File: config.mk
export PLATFORM = ihp-sg13g2
export DESIGN_NAME = rx_skid_sink
export DESIGN_NICKNAME = d
export VERILOG_FILES = /design/src/rtl/rx_pkg.sv /design/src/rtl/rx_sync_fifo.sv /design/src/rtl/rx_skid_sink.sv
export SDC_FILE = /design/constraint.sdc
export NUM_CORES = 1
export LEC_CHECK = 0
export BUFFER_PORTS_ARGS = -buffer_cell sg13g2_buf_2
export CELL_PAD_IN_SITES_DETAIL_PLACEMENT = 0
export CELL_PAD_IN_SITES_GLOBAL_PLACEMENT = 1
export CORE_MARGIN = 24
export CORE_UTILIZATION = 50
export DETAILED_ROUTE_END_ITERATION = 16
export HOLD_SLACK_MARGIN = 0.1
export PLACE_DENSITY = 0.9
export REMOVE_ABC_BUFFERS = 1
export SETUP_SLACK_MARGIN = 0.02
export SLEW_MARGIN = 10
export SYNTH_ARGS = -nofsm -noshare
export SYNTH_HDL_FRONTEND = slang
export SYNTH_SLANG_ARGS = --single-unit
File: constraint.sdc
create_clock -name clk -period 4.05 [get_ports clk]
set_clock_uncertainty 0.1 [all_clocks]
set_input_delay 0.405 -clock clk [delete_from_list [all_inputs] [get_ports clk]]
set_output_delay 0.405 -clock clk [all_outputs]
set_load 0.01 [all_outputs]
File: src/rtl/rx_pkg.sv
// Shared definitions for the rx_skid_sink receive endpoint: payload width,
// pointer-width helper and payload type.
package rx_pkg;

  localparam int DATA_W    = 32;
  localparam int DEPTH_DEF = 8;
  localparam int PTR_W_DEF = $clog2(DEPTH_DEF);

  typedef logic [DATA_W-1:0] data_t;

  // Address bits needed for a power-of-two FIFO; the caller adds the wrap bit.
  function automatic int ptr_w(input int depth);
    return $clog2(depth);
  endfunction

endpackage

File: src/rtl/rx_sync_fifo.sv
// Synchronous FIFO with wrap-bit pointers; a push and a pop in the same cycle
// are both performed, so a full FIFO can accept a word while it pops.
module rx_sync_fifo #(
  parameter int DATA_W = rx_pkg::DATA_W,
  parameter int DEPTH  = rx_pkg::DEPTH_DEF
) (
  input  logic                          clk,
  input  logic                          rst,
  input  logic                          push,
  input  logic [DATA_W-1:0]             push_data,
  input  logic                          pop,
  output logic [DATA_W-1:0]             pop_data,
  output logic                          full,
  output logic                          empty,
  output logic [rx_pkg::ptr_w(DEPTH):0] count
);
  import rx_pkg::*;

  localparam int AW = ptr_w(DEPTH);

  logic [AW:0]       wr_ptr_r;
  logic [AW:0]       rd_ptr_r;
  logic [DATA_W-1:0] mem_r [DEPTH];

  // Pointer update; reset flushes all stored words
  always_ff @(posedge clk) begin
    if (rst) begin
      wr_ptr_r <= {(AW+1){1'b0}};
      rd_ptr_r <= {(AW+1){1'b0}};
    end else begin
      if (push) wr_ptr_r <= wr_ptr_r + (AW+1)'(1);
      if (pop)  rd_ptr_r <= rd_ptr_r + (AW+1)'(1);
    end
  end

  // Storage write; the head is read before this edge, so push-on-pop at full is safe
  always_ff @(posedge clk) begin
    if (push) mem_r[wr_ptr_r[AW-1:0]] <= push_data;
  end

  assign pop_data = mem_r[rd_ptr_r[AW-1:0]];
  assign full     = (wr_ptr_r[AW-1:0] == rd_ptr_r[AW-1:0]) && (wr_ptr_r[AW] != rd_ptr_r[AW]);
  assign empty    = (wr_ptr_r == rd_ptr_r);
  assign count    = wr_ptr_r - rd_ptr_r;

endmodule

File: src/rtl/rx_skid_sink.sv
// Ready-latency tolerant receive sink with skid FIFO and rate-limited drain.
// Optional RX_SKID_SINK_STATS_EN adds rx_count / drop_count outputs.
module rx_skid_sink #(
  parameter int DATA_W    = rx_pkg::DATA_W,
  parameter int DEPTH     = 8,
  parameter int SKID      = 2,
  parameter int DRAIN_DIV = 4
) (
  input  logic              clk,
  input  logic              rst,
  input  logic [DATA_W-1:0] data,
  input  logic              valid,
  output logic              ready,
  output logic [DATA_W-1:0] data_show,
  output logic              overflow
`ifdef RX_SKID_SINK_STATS_EN
  ,
  output logic [15:0]       rx_count,
  output logic [7:0]        drop_count
`endif
);
  import rx_pkg::*;

  localparam int AW = ptr_w(DEPTH);
  localparam int CW = (DRAIN_DIV > 1) ? $clog2(DRAIN_DIV) : 1;

  logic              full_s;
  logic              empty_s;
  logic              push_s;
  logic              pop_s;
  logic              drop_s;
  logic [AW:0]       count_s;
  logic [AW:0]       count_next_s;
  logic [AW:0]       free_next_s;
  logic [DATA_W-1:0] head_s;
  logic [CW-1:0]     div_r;

  rx_sync_fifo #(.DATA_W(DATA_W), .DEPTH(DEPTH)) u_fifo (
    .clk       (clk),
    .rst       (rst),
    .push      (push_s),
    .push_data (data),
    .pop       (pop_s),
    .pop_data  (head_s),
    .full      (full_s),
    .empty     (empty_s),
    .count     (count_s)
  );

  // Push/pop decisions and next-cycle free space; ready does not gate the write
  always_comb begin
    pop_s        = !empty_s && (div_r == CW'(DRAIN_DIV - 1));
    push_s       = valid && (!full_s || pop_s);
    drop_s       = valid && !push_s;
    count_next_s = count_s + {{AW{1'b0}}, push_s} - {{AW{1'b0}}, pop_s};
    free_next_s  = (AW+1)'(DEPTH) - count_next_s;
  end

  // Ready, drain divider, display register and sticky overflow
  always_ff @(posedge clk) begin
    if (rst) begin
      ready     <= 1'b0;
      div_r     <= {CW{1'b0}};
      data_show <= {DATA_W{1'b0}};
      overflow  <= 1'b0;
    end else begin
      ready <= (free_next_s > (AW+1)'(SKID));
      if (empty_s || (div_r == CW'(DRAIN_DIV - 1))) begin
        div_r <= {CW{1'b0}};
      end else begin
        div_r <= div_r + CW'(1);
      end
      if (pop_s)  data_show <= head_s;
      if (drop_s) overflow  <= 1'b1;
    end
  end

`ifdef RX_SKID_SINK_STATS_EN
  // Accepted count wraps, dropped count saturates
  always_ff @(posedge clk) begin
    if (rst) begin
      rx_count   <= 16'd0;
      drop_count <= 8'd0;
    end else begin
      if (push_s) rx_count <= rx_count + 16'd1;
      if (drop_s && (drop_count != 8'hFF)) drop_count <= drop_count + 8'd1;
    end
  end
`endif

endmodule

File: ihp-sg13g2_excerpts/config.mk
# Excerpt of ihp-sg13g2/config.mk
# A value set with ?= is a default, which the design's own settings replace.
export DONT_USE_CELLS += \
sg13g2_lgcp_1 \
sg13g2_sighold \
sg13g2_slgcp_1 \
sg13g2_dfrbp_2
export CORE_MARGIN ?= 17.5
export PLACE_DENSITY ?= 0.65
export MIN_ROUTING_LAYER    ?= Metal2
export MAX_ROUTING_LAYER    ?= Metal5
File: ihp-sg13g2_excerpts/tech.lef
# Excerpt of ihp-sg13g2/lef/sg13g2_tech.lef
LAYER Metal2
  TYPE ROUTING ;
  DIRECTION VERTICAL ;
  PITCH 0.48 ;
  WIDTH 0.20 ;
END Metal2
LAYER Metal3
  TYPE ROUTING ;
  DIRECTION HORIZONTAL ;
  PITCH 0.42 ;
  WIDTH 0.20 ;
END Metal3
LAYER Metal4
  TYPE ROUTING ;
  DIRECTION VERTICAL ;
  PITCH 0.48 ;
  WIDTH 0.20 ;
END Metal4
LAYER Metal5
  TYPE ROUTING ;
  DIRECTION HORIZONTAL ;
  PITCH 0.42 ;
  WIDTH 0.20 ;
END Metal5
# Excerpt of ihp-sg13g2/lef/sg13g2_stdcell.lef
SITE CoreSite
  CLASS CORE ;
  SIZE 0.48 BY 3.78 ;
END CoreSite
File: ihp-sg13g2_excerpts/setRC.tcl
# Excerpt of ihp-sg13g2/setRC.tcl
# kohm/um and pF/um, for estimates until the routed wires are extracted.
set_layer_rc -layer Metal2 -resistance 2.53519E-03 -capacitance 1.69121E-04
set_layer_rc -layer Metal3 -resistance 1.54329E-03 -capacitance 1.82832E-04
set_layer_rc -layer Metal4 -resistance 6.31424E-04 -capacitance 1.66454E-04
set_layer_rc -layer Metal5 -resistance 6.84051E-04 -capacitance 8.57431E-05
set_wire_rc -signal -resistance 2.07259E-03 -capacitance 1.73072E-04
set_wire_rc -clock -resistance 2.48603E-03 -capacitance 1.44812E-04
File: ihp-sg13g2_excerpts/cells.lib
/* An excerpt, not the whole library; the values are those that the flow read. Cells: for some kinds
   of gate, the type with the most instances after synthesis of the first run. It also covers part
   of the worst setup path after synthesis of the first run. Delay tables are given for some arcs of
   that path, cut to the rows and columns near its slews and loads. Of an arc's conditions, only
   those that set its delay on the path are kept. Other cells, attributes and tables are omitted. */
/* ihp-sg13g2/lib/sg13g2_stdcell_typ_1p20V_25C.lib */
library (sg13g2_stdcell_typ_1p20V_25C) {
  delay_model : table_lookup;
  capacitive_load_unit (1,pf);
  leakage_power_unit : "1pW";
  time_unit : "1ns";
  voltage_unit : "1V";
  nom_temperature : 25;
  nom_voltage : 1.2;
  operating_conditions (sg13g2_stdcell_typ_1p20V_25C) {
    process : 1;
    temperature : 25;
    voltage : 1.2;
  }
  lu_table_template (TIMING_DELAY_7x7ds1) {
    variable_1 : input_net_transition;
    variable_2 : total_output_net_capacitance;
  }
  cell (sg13g2_buf_16) {
    area : 45.36;
    pin (X) {
      direction : "output";
      function : "A";
      timing () {
        related_pin : "A";
        timing_sense : positive_unate;
        timing_type : combinational;
        cell_rise (TIMING_DELAY_7x7ds1) {
          index_1 ("0.0186, 0.0966");
          index_2 ("0.001, 0.3744");
          values ( \
            "0.0559696, 0.129942", \
            "0.09361, 0.168776" \
          );
        }
      }
    }
    pin (A) {
      direction : "input";
      capacitance : 0.0170499;
      rise_capacitance : 0.0173358;
      fall_capacitance : 0.016764;
    }
  }
  cell (sg13g2_buf_8) {
    area : 23.5872;
    cell_leakage_power : 692.69;
    pin (X) {
      direction : "output";
      function : "A";
    }
    pin (A) {
      direction : "input";
      capacitance : 0.00856578;
      rise_capacitance : 0.00870885;
      fall_capacitance : 0.00842272;
    }
  }
  cell (sg13g2_dfrbpq_1) {
    area : 48.9888;
    cell_leakage_power : 510.516;
    pin (Q) {
      direction : "output";
      function : "IQ";
      timing () {
        related_pin : "CLK";
        timing_sense : non_unate;
        timing_type : rising_edge;
        cell_rise (TIMING_DELAY_7x7ds1) {
          index_1 ("0.0186, 0.0966, 0.174");
          index_2 ("0.001, 0.0234");
          values ( \
            "0.156312, 0.221556", \
            "0.193883, 0.259702", \
            "0.219552, 0.28525" \
          );
        }
      }
    }
    pin (CLK) {
      direction : "input";
      capacitance : 0.00276968;
      rise_capacitance : 0.00296935;
      fall_capacitance : 0.00253673;
    }
    pin (D) {
      direction : "input";
      capacitance : 0.00141962;
      rise_capacitance : 0.00140953;
      fall_capacitance : 0.00142972;
    }
    pin (RESET_B) {
      direction : "input";
      capacitance : 0.00508666;
      rise_capacitance : 0.00509659;
      fall_capacitance : 0.00507838;
    }
    ff (IQ,IQN) {
      clear : "RESET_B'";
      clocked_on : "CLK";
      next_state : "D";
    }
  }
  cell (sg13g2_mux2_1) {
    area : 18.144;
    cell_leakage_power : 246.339;
    pin (X) {
      direction : "output";
      function : "(!S*A0)+(S*A1)";
      timing () {
        related_pin : "S";
        timing_sense : negative_unate;
        timing_type : combinational;
        when : "(A0 * !A1)";
        cell_fall (TIMING_DELAY_7x7ds1) {
          index_1 ("0.0186, 0.0966");
          index_2 ("0.001, 0.0234");
          values ( \
            "0.138607, 0.204684", \
            "0.171992, 0.237997" \
          );
        }
      }
    }
    pin (A0) {
      direction : "input";
      capacitance : 0.00278055;
      rise_capacitance : 0.00282301;
      fall_capacitance : 0.00273808;
    }
    pin (A1) {
      direction : "input";
      capacitance : 0.00288461;
      rise_capacitance : 0.0029269;
      fall_capacitance : 0.00284232;
    }
    pin (S) {
      direction : "input";
      capacitance : 0.00505031;
      rise_capacitance : 0.00509659;
      fall_capacitance : 0.00500403;
    }
  }
  cell (sg13g2_nand2_2) {
    area : 10.8864;
    pin (Y) {
      direction : "output";
      function : "!(A*B)";
      timing () {
        related_pin : "B";
        timing_sense : negative_unate;
        timing_type : combinational;
        cell_fall (TIMING_DELAY_7x7ds1) {
          index_1 ("0.0186, 0.0966, 0.174");
          index_2 ("0.001, 0.0468");
          values ( \
            "0.0335398, 0.133185", \
            "0.0573555, 0.170153", \
            "0.0707263, 0.201703" \
          );
        }
      }
    }
    pin (A) {
      direction : "input";
      capacitance : 0.00559162;
      rise_capacitance : 0.00568422;
      fall_capacitance : 0.00549903;
    }
    pin (B) {
      direction : "input";
      capacitance : 0.00571313;
      rise_capacitance : 0.00595231;
      fall_capacitance : 0.00547395;
    }
  }
  cell (sg13g2_nor2_2) {
    area : 10.8864;
    pin (Y) {
      direction : "output";
      function : "!(A+B)";
      timing () {
        related_pin : "B";
        timing_sense : negative_unate;
        timing_type : combinational;
        cell_rise (TIMING_DELAY_7x7ds1) {
          index_1 ("0.0186, 0.0966, 0.174");
          index_2 ("0.001, 0.0234");
          values ( \
            "0.0310609, 0.0993172", \
            "0.0515849, 0.133242", \
            "0.062146, 0.161613" \
          );
        }
      }
    }
    pin (A) {
      direction : "input";
      capacitance : 0.00580332;
      rise_capacitance : 0.0057576;
      fall_capacitance : 0.00584904;
    }
    pin (B) {
      direction : "input";
      capacitance : 0.00560432;
      rise_capacitance : 0.00575112;
      fall_capacitance : 0.00545751;
    }
  }
  cell (sg13g2_or3_1) {
    area : 12.7008;
    pin (X) {
      direction : "output";
      function : "(A+B+C)";
      timing () {
        related_pin : "B";
        timing_sense : positive_unate;
        timing_type : combinational;
        cell_rise (TIMING_DELAY_7x7ds1) {
          index_1 ("0.0186, 0.0966, 0.174");
          index_2 ("0.001, 0.0234, 0.039");
          values ( \
            "0.0619402, 0.128653, 0.172164", \
            "0.100845, 0.168181, 0.211721", \
            "0.126526, 0.195142, 0.23864" \
          );
        }
      }
    }
    pin (A) {
      direction : "input";
      capacitance : 0.00259423;
      rise_capacitance : 0.00260481;
      fall_capacitance : 0.00258366;
    }
    pin (B) {
      direction : "input";
      capacitance : 0.00252763;
      rise_capacitance : 0.00256438;
      fall_capacitance : 0.00249088;
    }
    pin (C) {
      direction : "input";
      capacitance : 0.00240308;
      rise_capacitance : 0.00249939;
      fall_capacitance : 0.00230678;
    }
  }
  cell (sg13g2_xor2_1) {
    area : 14.5152;
    pin (X) {
      direction : "output";
      function : "(A^B)";
      timing () {
        related_pin : "A";
        timing_sense : positive_unate;
        timing_type : combinational;
        when : "!B";
        cell_rise (TIMING_DELAY_7x7ds1) {
          index_1 ("0.0186, 0.0966");
          index_2 ("0.001, 0.0234");
          values ( \
            "0.0718354, 0.20564", \
            "0.108702, 0.241829" \
          );
        }
      }
    }
    pin (A) {
      direction : "input";
      capacitance : 0.00574527;
      rise_capacitance : 0.00581365;
      fall_capacitance : 0.00567688;
    }
    pin (B) {
      direction : "input";
      capacitance : 0.00513561;
      rise_capacitance : 0.00521677;
      fall_capacitance : 0.00505445;
    }
  }
}
# == Yosys cells after proc, flatten, opt, wreduce, memory -nomap -nowiden ==
# Memory sizes are Yosys's and may differ from the RTL's. A register that Yosys moved wholly into a read port is not among the register bits.
# Cells that the tools add are included.
# Widths: inputs -> output; s select.
# classes
add_sub_neg,7
magnitude_cmp,1
eq_ne,4
muxes,2
reduce_logical,10
# ops
op,count
$add 4x1->4 const B,2
$add 4x1->4,1
$eq 4x4->1,1
$gt 4x2->1 const B,1
$logic_and 1x1->1,4
$sub 4x1->4,1
$sub 4x4->4,1
$sub 4x4->4 const A,1
$eq 3x3->1,1
$logic_not 1->1,3
$add 2x1->2 const B,1
$eq 2x2->1 const B,1
$logic_or 1x1->1,2
$mux 1,2
$reduce_or 2->1,1
$ne 1x1->1,1
# totals
register_bits,12
ram_bits,256
in_bits,35
word_cells,30
mem_count,1
# memory_table
name,depth,width,read_ports,rd_ports_with_merged_regs,wr,line,rtl
u_fifo.mem_r,8,32,1,1,1,rx_sync_fifo.sv:23,logic [DATA_W-1:0] mem_r [DEPTH];

# == Logic depth before layout (Yosys ltp) ==
# Gate-level depths: netlist of the first run.
# logic_depth
depth_word,9
ltp_mapped,11

# == By module ==
# Synthesis of the first run repeated with hierarchy kept, for this count alone.
# unflattened
cells_unflattened,922
hier_area_um2,25174.8
# modules_own_cells
mod,instances,cells_each,area_each_um2,seq_area_each_um2
rx_sync_fifo,1,757,22346.2,13080.0
rx_skid_sink,1,165,2828.6,1763.6

# == Least setup slack after synthesis of the first run ==
# Ideal clock, no wire load.
# synth_timing
path_type,register to register
start,reg u_fifo.wr_ptr_r[1]
end,mem u_fifo.mem_r[0][0]
setup_time_ps,122
arrival_ps,1429
required_time_ps,3828
slack_ps,2399
path_stages_with_launch,12
n_path_buf,4
cell_sequence,dfrbpq_1 buf_16 xor2_1 buf_8 or3_1 buf_8 nor3_2 nor2_2 nand2_2 nor3_2 buf_8 mux2_1
# synth_via
elab_chain_cells,7
# synth_rtl
element,line,rtl
from (decl),rx_sync_fifo.sv:21,logic [AW:0] wr_ptr_r;
from (signal assigned),rx_sync_fifo.sv:28,wr_ptr_r <= {(AW+1){1'b0}};
from (signal assigned),rx_sync_fifo.sv:31,if (push) wr_ptr_r <= wr_ptr_r + (AW+1)'(1);
$eq 4x4->1 / $eq 3x3->1 (equally long branches),"rx_sync_fifo.sv:43, rx_sync_fifo.sv:42",
$logic_not 1->1 / $logic_and 1x1->1 (equally long branches),"rx_skid_sink.sv:52, rx_sync_fifo.sv:42",
$logic_and 1x1->1 / $logic_not 1->1 (equally long branches),"rx_skid_sink.sv:52, rx_skid_sink.sv:53",
$logic_or 1x1->1,rx_skid_sink.sv:53,push_s = valid && (!full_s || pop_s);
$logic_and 1x1->1,rx_skid_sink.sv:53,
$mux 1,rx_sync_fifo.sv:38,if (push) mem_r[wr_ptr_r[AW-1:0]] <= push_data;
$mux 1 (implied by the code),rx_sync_fifo.sv:38,
to (decl),rx_sync_fifo.sv:23,
# Parallel ways exist; a longest one is shown, timed or not.

# == Worst setup path after layout of the first run ==
# layout_timing
start,reg u_fifo.rd_ptr_r[2]
end,mem u_fifo.mem_r[1][10]
# layout_via
elab_chain_cells,7
# layout_rtl
element,line,rtl
from (decl),rx_sync_fifo.sv:22,logic [AW:0] rd_ptr_r;
from (signal assigned),rx_sync_fifo.sv:29,rd_ptr_r <= {(AW+1){1'b0}};
from (signal assigned),rx_sync_fifo.sv:32,if (pop) rd_ptr_r <= rd_ptr_r + (AW+1)'(1);
$eq 4x4->1 / $eq 3x3->1 (equally long branches),"rx_sync_fifo.sv:43, rx_sync_fifo.sv:42",
$logic_not 1->1 / $logic_and 1x1->1 (equally long branches),"rx_skid_sink.sv:52, rx_sync_fifo.sv:42",
$logic_and 1x1->1 / $logic_not 1->1 (equally long branches),"rx_skid_sink.sv:52, rx_skid_sink.sv:53",
$logic_or 1x1->1 (*),rx_skid_sink.sv:53,
$logic_and 1x1->1 (*),rx_skid_sink.sv:53,
$mux 1 (*),rx_sync_fifo.sv:38,
$mux 1 (implied by the code) (*),rx_sync_fifo.sv:38,
# Every way passes the cells marked *; elsewhere a longest branch is shown, timed or not.

# == Cells and area after synthesis of the first run, for the excerpt's cell types ==
# synth_cell_usage
cell_type,count,total_area_um2
dfrbpq_1,300,14696.6
mux2_1,254,4608.6
buf_8,45,1061.4
xor2_1,8,116.1
buf_16,3,136.1
or3_1,2,25.4
nand2_2,2,21.8
nor2_2,1,10.9
other types (25),357,5149.2
total,972,25826.1

# == Slew, load and delay along the worst setup path after synthesis of the first run ==
# Ideal clock, no wire load.
# synth_path_start
path_type,register to register
launch_clk_at_ns,0.0000
# synth_path_arcs
cell_type,arc,edge_in_out,input_transition_ns,fanout,output_load_pF,arc_delay_ns,t_out_ns
dfrbpq_1,CLK->Q,rise->rise,0.0000,1,0.0173,0.1948,0.1948
buf_16,A->X,rise->rise,0.0798,10,0.0432,0.0940,0.2888
xor2_1,A->X,rise->rise,0.0274,1,0.0087,0.1220,0.4108
buf_8,A->X,rise->rise,0.0999,9,0.0287,0.1058,0.5166
or3_1,B->X,rise->rise,0.0313,1,0.0087,0.0913,0.6079
buf_8,A->X,rise->rise,0.0492,5,0.0181,0.0774,0.6853
nor3_2,B->Y,rise->fall,0.0240,4,0.0170,0.0469,0.7322
nor2_2,B->Y,fall->rise,0.0631,2,0.0091,0.0701,0.8024
nand2_2,B->Y,rise->fall,0.0624,4,0.0192,0.0895,0.8919
nor3_2,C->Y,fall->rise,0.0727,5,0.0363,0.2254,1.1173
buf_8,A->X,rise->rise,0.2601,10,0.0510,0.1590,1.2763
mux2_1,S->X,rise->fall,0.0484,1,0.0014,0.1526,1.4289
# synth_capture
arrival_ns,1.4289
required_time_ns,3.8283
slack_ns,2.3994

==> results of run 1 <==
## through the flow
step                      util, %  area [um2]  total power [uW]
final                        58.3       29500              7810
after detailed placement     54.3       27500              5380
after global routing         58.3       29500              8020
after floorplan                 -       26300              5210
after CTS                    58.3       29500              7830
after global placement       54.3       27500              5360
## power by group through the flow
stage | logic (uW) | clock network, uW | registers [uW]
final | 568 | 2460 | 4790
after global placement | 546 | 0 | 4810
after floorplan | 464 | 0 | 4750
after detailed placement | 558 | 0 | 4820
after global routing | 622 | 2580 | 4820
after CTS | 566 | 2470 | 4790
## state kept, by name, indices dropped and copies added (netlist names)
name,count
data_show,32
div_r,2
overflow,1
ready,1
u_fifo.mem_r,256
u_fifo.rd_ptr_r,4
u_fifo.wr_ptr_r,4
## path summary, 6_finish.rpt
kind / to / cells after the start / start / slack, ns
hold reg to reg: overflow / 2 / overflow / 0.18
setup / recovery: u_fifo.mem_r[1][10] / 9 / u_fifo.rd_ptr_r[2] / 1.47
hold / removal: overflow / 2 / overflow / 0.18
setup reg to reg: u_fifo.mem_r[1][10] / 9 / u_fifo.rd_ptr_r[2] / 1.47
## cell type report
cell class / count / area, um2 / area share (%)
Timing Repair Buffer: 151 / 1220 / 4.13
Inverter: 6 / 38.1 / 0.129
Clock inverter: 1 / 10.9 / 0.0369
Tie cell: 300 / 2180 / 7.38
Clock buffer: 49 / 2030 / 6.87
Sequential cell: 300 / 14700 / 49.8
Multi-Input combinational cell: 561 / 9340 / 31.7
## per-layer routing
metal | global-route usage (%) | vias up | wire [um]
Metal5 | 0 | - | 0
Metal4 | 0 | 0 | 186
Metal3 | 12.0 | 29 | 18900
Metal2 | 17.2 | 3593 | 22100
Metal1 | - | 4274 | -
## cells in the final DEF (no fill, tap or decap), types with 39 or more instances in the layout
| master | Yosys | layout |
|---|---|---|
| dfrbpq_1 | 300 | 300 |
| tiehi | 1 | 300 |
| mux2_1 | 254 | 254 |
| buf_1 | 30 | 83 |
| buf_2 | 9 | 68 |
| mux4_1 | 64 | 64 |
| nor2_1 | 44 | 44 |
| o21ai_1 | 40 | 40 |
| buf_16 | 3 | 40 |
| a21oi_1 | 39 | 39 |
## cells by family (layout without fill, tap and decap cells)
| logic type | count (synthesis) | count (layout) | synth area share, % |
|---|---|---|---|
| flops | 300 | 300 | 56.9 |
| mux | 324 | 324 | 27.8 |
| other cells | 1 | 300 | 0.0281 |
| xor+xnor | 12 | 12 | 0.674 |
| simple gates | 139 | 139 | 4.61 |
| compound gates | 86 | 86 | 3.13 |
| buf+inv | 110 | 207 | 6.90 |
## critical path, stage by stage, from the launching register on
cell and delay (ns):
dfrbpq_1 0.29, xor2_1 0.25, or3_1 0.21, nor3_2 0.11
nor3_2 0.21, nand3_1 0.33, buf_1 0.26, buf_1 0.26
buf_1 0.25, mux2_1 0.19
==> metrics.txt, run 1 <==
CP max FO 8; Synth top area share 56.9%; synth cell count leaders dfrbpq_1, mux2_1, mux4_1; # rows 59; Cell Int Power 6590 uW; DRC 0; IO buf count 68; Root Buffer buf_8; RSZ-0062 raised after global routing no; initial antenna violation count 0; fin crit share 63.8%; share of post-route cells with drive strength above 1 10.1%; chip width 275 um; synthesized area 0.0258 mm2; starting DRC count in detailed routing between 300 and 400; post-cts sizing count 0; type of origin of the critical path flip-flop; nets 1402; post-synth top area cell dfrbpq_1; vias in the first global route 8859; Initial DRT Pass Iterations 4; Slew headroom between 60% and 70%; H-tree lvl count 3; max-fanout violation count 0; final setup violation count 0; Die Height between 200 and 300 um; max cap viols 0; maximum clock path buffer count 3; setup_tns 0 ns; Slew Limit Fails 0; TritonCTS clock tree done; pre-CTS setup slack 1.48 ns; Mean Syn Cell Area 26.6 um2; CTS Buf Count 47; post-route minimum period 2.58 ns; Flop pwr share 61.3%; Layout area overhead 14.3%; pin count of the biggest net entering global routing 9; worst-skew pair later-pin latency approximately 0.31 ns; Clk pwr share around a third; Worst Hold Class reg -> reg; # fillers 2445; gate count of the mapped netlist 972; GP Congestion around 0.49; die area 0.0758 mm2; Post-CTS Repair Setup Buffers 0; CTS Hold Bufs 0; Setup CP Type reg -> reg; Final Hold Viols 0; Worst setup EP type flip-flop; initial cell density of the core 51.0%; final WL 41.2 mm; HPWL Detailed 30.2 mm; tapcell count 0; sequential share of the synthesized area 56.9%; core footprint ~0.05 mm2; DRT antenna net count 0; worst hold margin 0.178 ns; Worst Tran Pin Value 0.852 ns; Reg clk slew, reported paths 0.03 ns; CP arrival 2.66 ns; critical path required time between 4 and 5 ns; status finished, final reports clean; Via density 5.77; I/O Pins 69; most common cell in the netlist dfrbpq_1; Unique masters post-synth 33; Max Clock Freq slightly below 0.4 GHz; clk sinks 300; Comb pwr share 7.3%; post-synthesis register bit count 300; DR WL/cell ~30 um; Final Non-Filler Cells 1368; total vias in the final route 7896; global-route total usage across every layer roughly 7.2%; most used flip-flop cell after synthesis dfrbpq_1; placed cell count between 1000 and 1500; top cells by area, synth dfrbpq_1, mux2_1, mux4_1; power per cell area 265 mW/mm2; VDD IR max around 7500 uV; first-pass GRT wire length 64.4 mm; Synth Warn # 1; Sw Pwr 1220 uW; setup ws final between 1 and 1.5 ns; diode count 0; switching share of power between 10% and 20%; Lkg Pwr roughly 1.5 uW; total grt overflow 0
(Power assumes the default switching activity.)
==> inputs of run 2 (changes only) <==
- ABC_AREA: default -> 1
- CORE_UTILIZATION: 50 -> 49
- PLACE_DENSITY: 0.9 -> 0.94
- clock period: 4.05 -> 2.57 ns (I/O delays scaled with it)
==> run 2 against run 1 <==
Against the previous run:
- die area down 1.0%
- largest cell class unchanged
- power up 54%
- via count up 43%
- global-route usage up 1.1 points
- final cell count up 45%
- non-clock buffer count up 72
- first-iteration DRC count up 77%
- sequential share of layout area down 0.96 points
- critical endpoint is now u_fifo.mem_r[7][22]
- area after synthesis down 3.2%
==> metrics.txt, run 2 <==
Mean Syn Cell Area 16.3 um2 (was 26.6 um2); Initial DRT Pass Iterations 5 (was 4); Synth top area share 58.8% (was 56.9%); Slew headroom 83.4% (was 66.0%); clk sinks 300 (unchanged); VDD IR max 19000 uV (was 7480 uV); synth cell count leaders nand2_1, dfrbpq_1, o21ai_1 (was dfrbpq_1, mux2_1, mux4_1); max-fanout violation count 0 (unchanged); Sw Pwr 2010 uW (was 1220 uW); share of post-route cells with drive strength above 1 6.88% (was 10.1%); Worst Tran Pin Value 0.417 ns (was 0.852 ns); post-synthesis register bit count 300 (unchanged); WL Metal2 25.7 mm (was 22.1 mm); WP buf/inv 2 (was 3); Worst Hold Class in -> reg (was reg -> reg); total vias in the final route 11300 (was 7896); synthesized area 0.0250 mm2 (was 0.0258 mm2); diode count 0 (unchanged); power per cell area 400 mW/mm2 (was 265 mW/mm2); DR WL/cell 24.3 um (was 30.1 um); Total Power 12000 uW (was 7810 uW); wire length on Metal4 1.27 mm (was 186 um); Lkg Pwr 1.42 uW (was 1.52 uW); Max Clock Freq 0.502 GHz (was 0.387 GHz); Clk pwr share 32.1% (was 31.4%); # rows 59 (unchanged); Post-CTS Repair Setup Buffers 0 (unchanged); # fillers 2650 (was 2445); most frequent cells in the layout nand2_1, dfrbpq_1, tiehi (was dfrbpq_1, tiehi, mux2_1); Setup CP Type reg -> reg (unchanged); Final Hold Viols 0 (unchanged); number of flip-flops in the largest register 256 (unchanged); cell area after layout 0.0301 mm2 (was 0.0295 mm2); Layout area overhead 20.4% (was 14.3%); maximum clock path buffer count 3 (unchanged); DR top layer Metal5 (was Metal4); type of origin of the critical path flip-flop (unchanged); Via density 5.66 (was 5.77); fin crit share 77.5% (was 63.8%); FF-to-FF setup slack 0.58 ns (was 1.47 ns); gate count of the mapped netlist 1531 (was 972); first-pass GRT wire length 75.9 mm (was 64.4 mm); Unique masters post-synth 27 (was 33); commonest non-fill, non-tap cell in the layout nand2_1; Multi-input gate area 0.00902 mm2 (was 0.00934 mm2); HPWL Detailed 36.5 mm (was 30.2 mm); CP max stage delay 0.26 ns (was 0.33 ns); CTS Hold Bufs 1 (was 0); nets 2024 (was 1402); CP max FO 8 (unchanged); CP cell instances xor2_1 -> nor2_2 -> nand3_1 -> nand3_1 -> nor2_1 -> nand2_1 -> buf_1 -> buf_1 -> o21ai_1 (was xor2_1 -> or3_1 -> nor3_2 -> nor3_2 -> nand3_1 -> buf_1 -> buf_1 -> buf_1 -> mux2_1); RSZ-0062 raised after global routing no (unchanged); Cell Int Power 10000 uW (was 6590 uW); starting DRC count in detailed routing 537 (was 304); DRT antenna net count 0 (unchanged); Slew Limit Fails 0 (unchanged); die area 0.0750 mm2 (was 0.0758 mm2); placed inst area 0.0280 mm2 (was 0.0275 mm2); switching share of power 16.7% (was 15.6%); Root Buffer buf_8 (unchanged); critical path required time 2.64 ns (was 4.13 ns); CTS Buf Count 47 (unchanged); core footprint 0.0503 mm2 (was 0.0506 mm2); most used flip-flop cell after synthesis dfrbpq_1 (unchanged); IO buf count 68 (unchanged); max cap viols 0 (unchanged); CP arrival 2.06 ns (was 2.66 ns); tapcell count 0 (unchanged); initial cell density of the core 49.7% (was 51.0%); Flop pwr share 61.3% (about the same); final setup violation count 0 (unchanged); DRC 0 (unchanged); critical path's top delay family simple AND/OR/NAND/NOR gates (unchanged); chip width 274 um (was 275 um); Synth Warn # 1 (unchanged); vias in the first global route 11400 (was 8859); I/O Pins 69 (unchanged); post-route minimum period 1.99 ns (was 2.58 ns); pin count of the biggest net entering global routing 9 (unchanged); Reg clk slew, reported paths 0.03 ns (about the same); initial antenna violation count 0 (unchanged); flip-flop and latch area 0.0147 mm2 (unchanged); Die Height 274 um (was 275 um); sequential share of the synthesized area 58.8% (was 56.9%); global-route total usage across every layer 8.30% (was 7.17%); Slowest-stage cell, CP dfrbpq_1 (was nand3_1); post-synth top area cell dfrbpq_1 (unchanged); total grt overflow 0 (unchanged); Comb pwr share 6.6% (was 7.3%); GP Congestion 0.464 (was 0.486); post-cts sizing count 0 (unchanged); top cells by area, synth dfrbpq_1, o21ai_1, nand2_1 (was dfrbpq_1, mux2_1, mux4_1); TritonCTS clock tree done (unchanged); H-tree lvl count 3 (unchanged); Metal3 wire len 21.4 mm (was 18.9 mm); worst-skew pair later-pin latency 0.30 ns (was 0.31 ns); most common cell in the netlist nand2_1 (was dfrbpq_1); Worst setup EP type flip-flop (unchanged); status finished, final reports clean (unchanged); final WL 48.4 mm (was 41.2 mm)
run 2: cell types whose count changed after synthesis, moves of 43 or more:
| cell | change |
|---|---|
| nand3_1 | +117 |
| nand2b_1 | +128 |
| inv_1 | +66 |
| o21ai_1 | +249 |
| buf_8 | -43 |
| mux4_1 | -64 |
| buf_1 | +66 |
| mux2_1 | -254 |
| nand2_1 | +291 |
run 2: metal layers:
layer	vias up	GRT usage (%)
Metal1	5927	-
Metal2	5130	20.5
Metal3	209	13.3
Metal4	4	0.113
Metal5	-	0
run 2: path summary, 6_finish.rpt:
| kind | start | to | cells past startpoint |
|---|---|---|---|
| min | valid | overflow | 3 |
| max reg2reg | u_fifo.wr_ptr_r[2] | u_fifo.mem_r[7][22] | 9 |
| max | u_fifo.wr_ptr_r[2] | u_fifo.mem_r[7][22] | 9 |
| min reg2reg | div_r[0] | div_r[0] | 1 |
run 2: power by group through the flow:
stage               logic, uW  registers (uW)  clock network [uW]
global placement          737            7410                   0
floorplan                 592            7350                   0
global route              901            7430                4050
detailed placement        773            7430                   0
finish                    793            7380                3870
CTS                       780            7380                3890
run 2: cell families after synthesis:
family | count (synthesis) | synth area share [%]
flip-flops | 300 | 58.8
AO/OA/AOI/OAI | 391 | 14.5
AND/OR/NAND/NOR | 647 | 21.1
other | 1 | 0.0290
buffers and inverters | 183 | 5.07
XOR/XNOR | 9 | 0.523
run 2: stage by stage:
step,hold slack (ns),TNS (ns),cells,setup slack [ns],utilization [%]
3_3_place_gp,0.154,0,1939,0.710,55.7
5_1_grt,0.109,0,1990,0.409,59.8
4_1_cts,0.110,0,1990,0.590,59.8
3_5_place_dp,0.169,0,1939,0.604,55.7
2_1_floorplan,0.144,-36.71,1717,-0.435,-
6_report,0.110,0,1990,0.579,59.8
run 2: cell type report:
type                            instances  area share [%]
Clock buffer                           49            6.74
Clock inverter                          1          0.0362
Inverter                               70            1.27
Multi-Input combinational cell       1047            30.0
Sequential cell                       300            48.8
Tie cell                              300            7.24
Timing Repair Buffer                  223            5.89
run 2: worst reg2reg max path, stage by stage (launching register included):
cell and delay (ns):
dfrbpq_1 0.26, xor2_1 0.20, nor2_2 0.07, nand3_1 0.08
nand3_1 0.19, nor2_1 0.17, nand2_1 0.25, buf_1 0.24
buf_1 0.19, o21ai_1 0.11
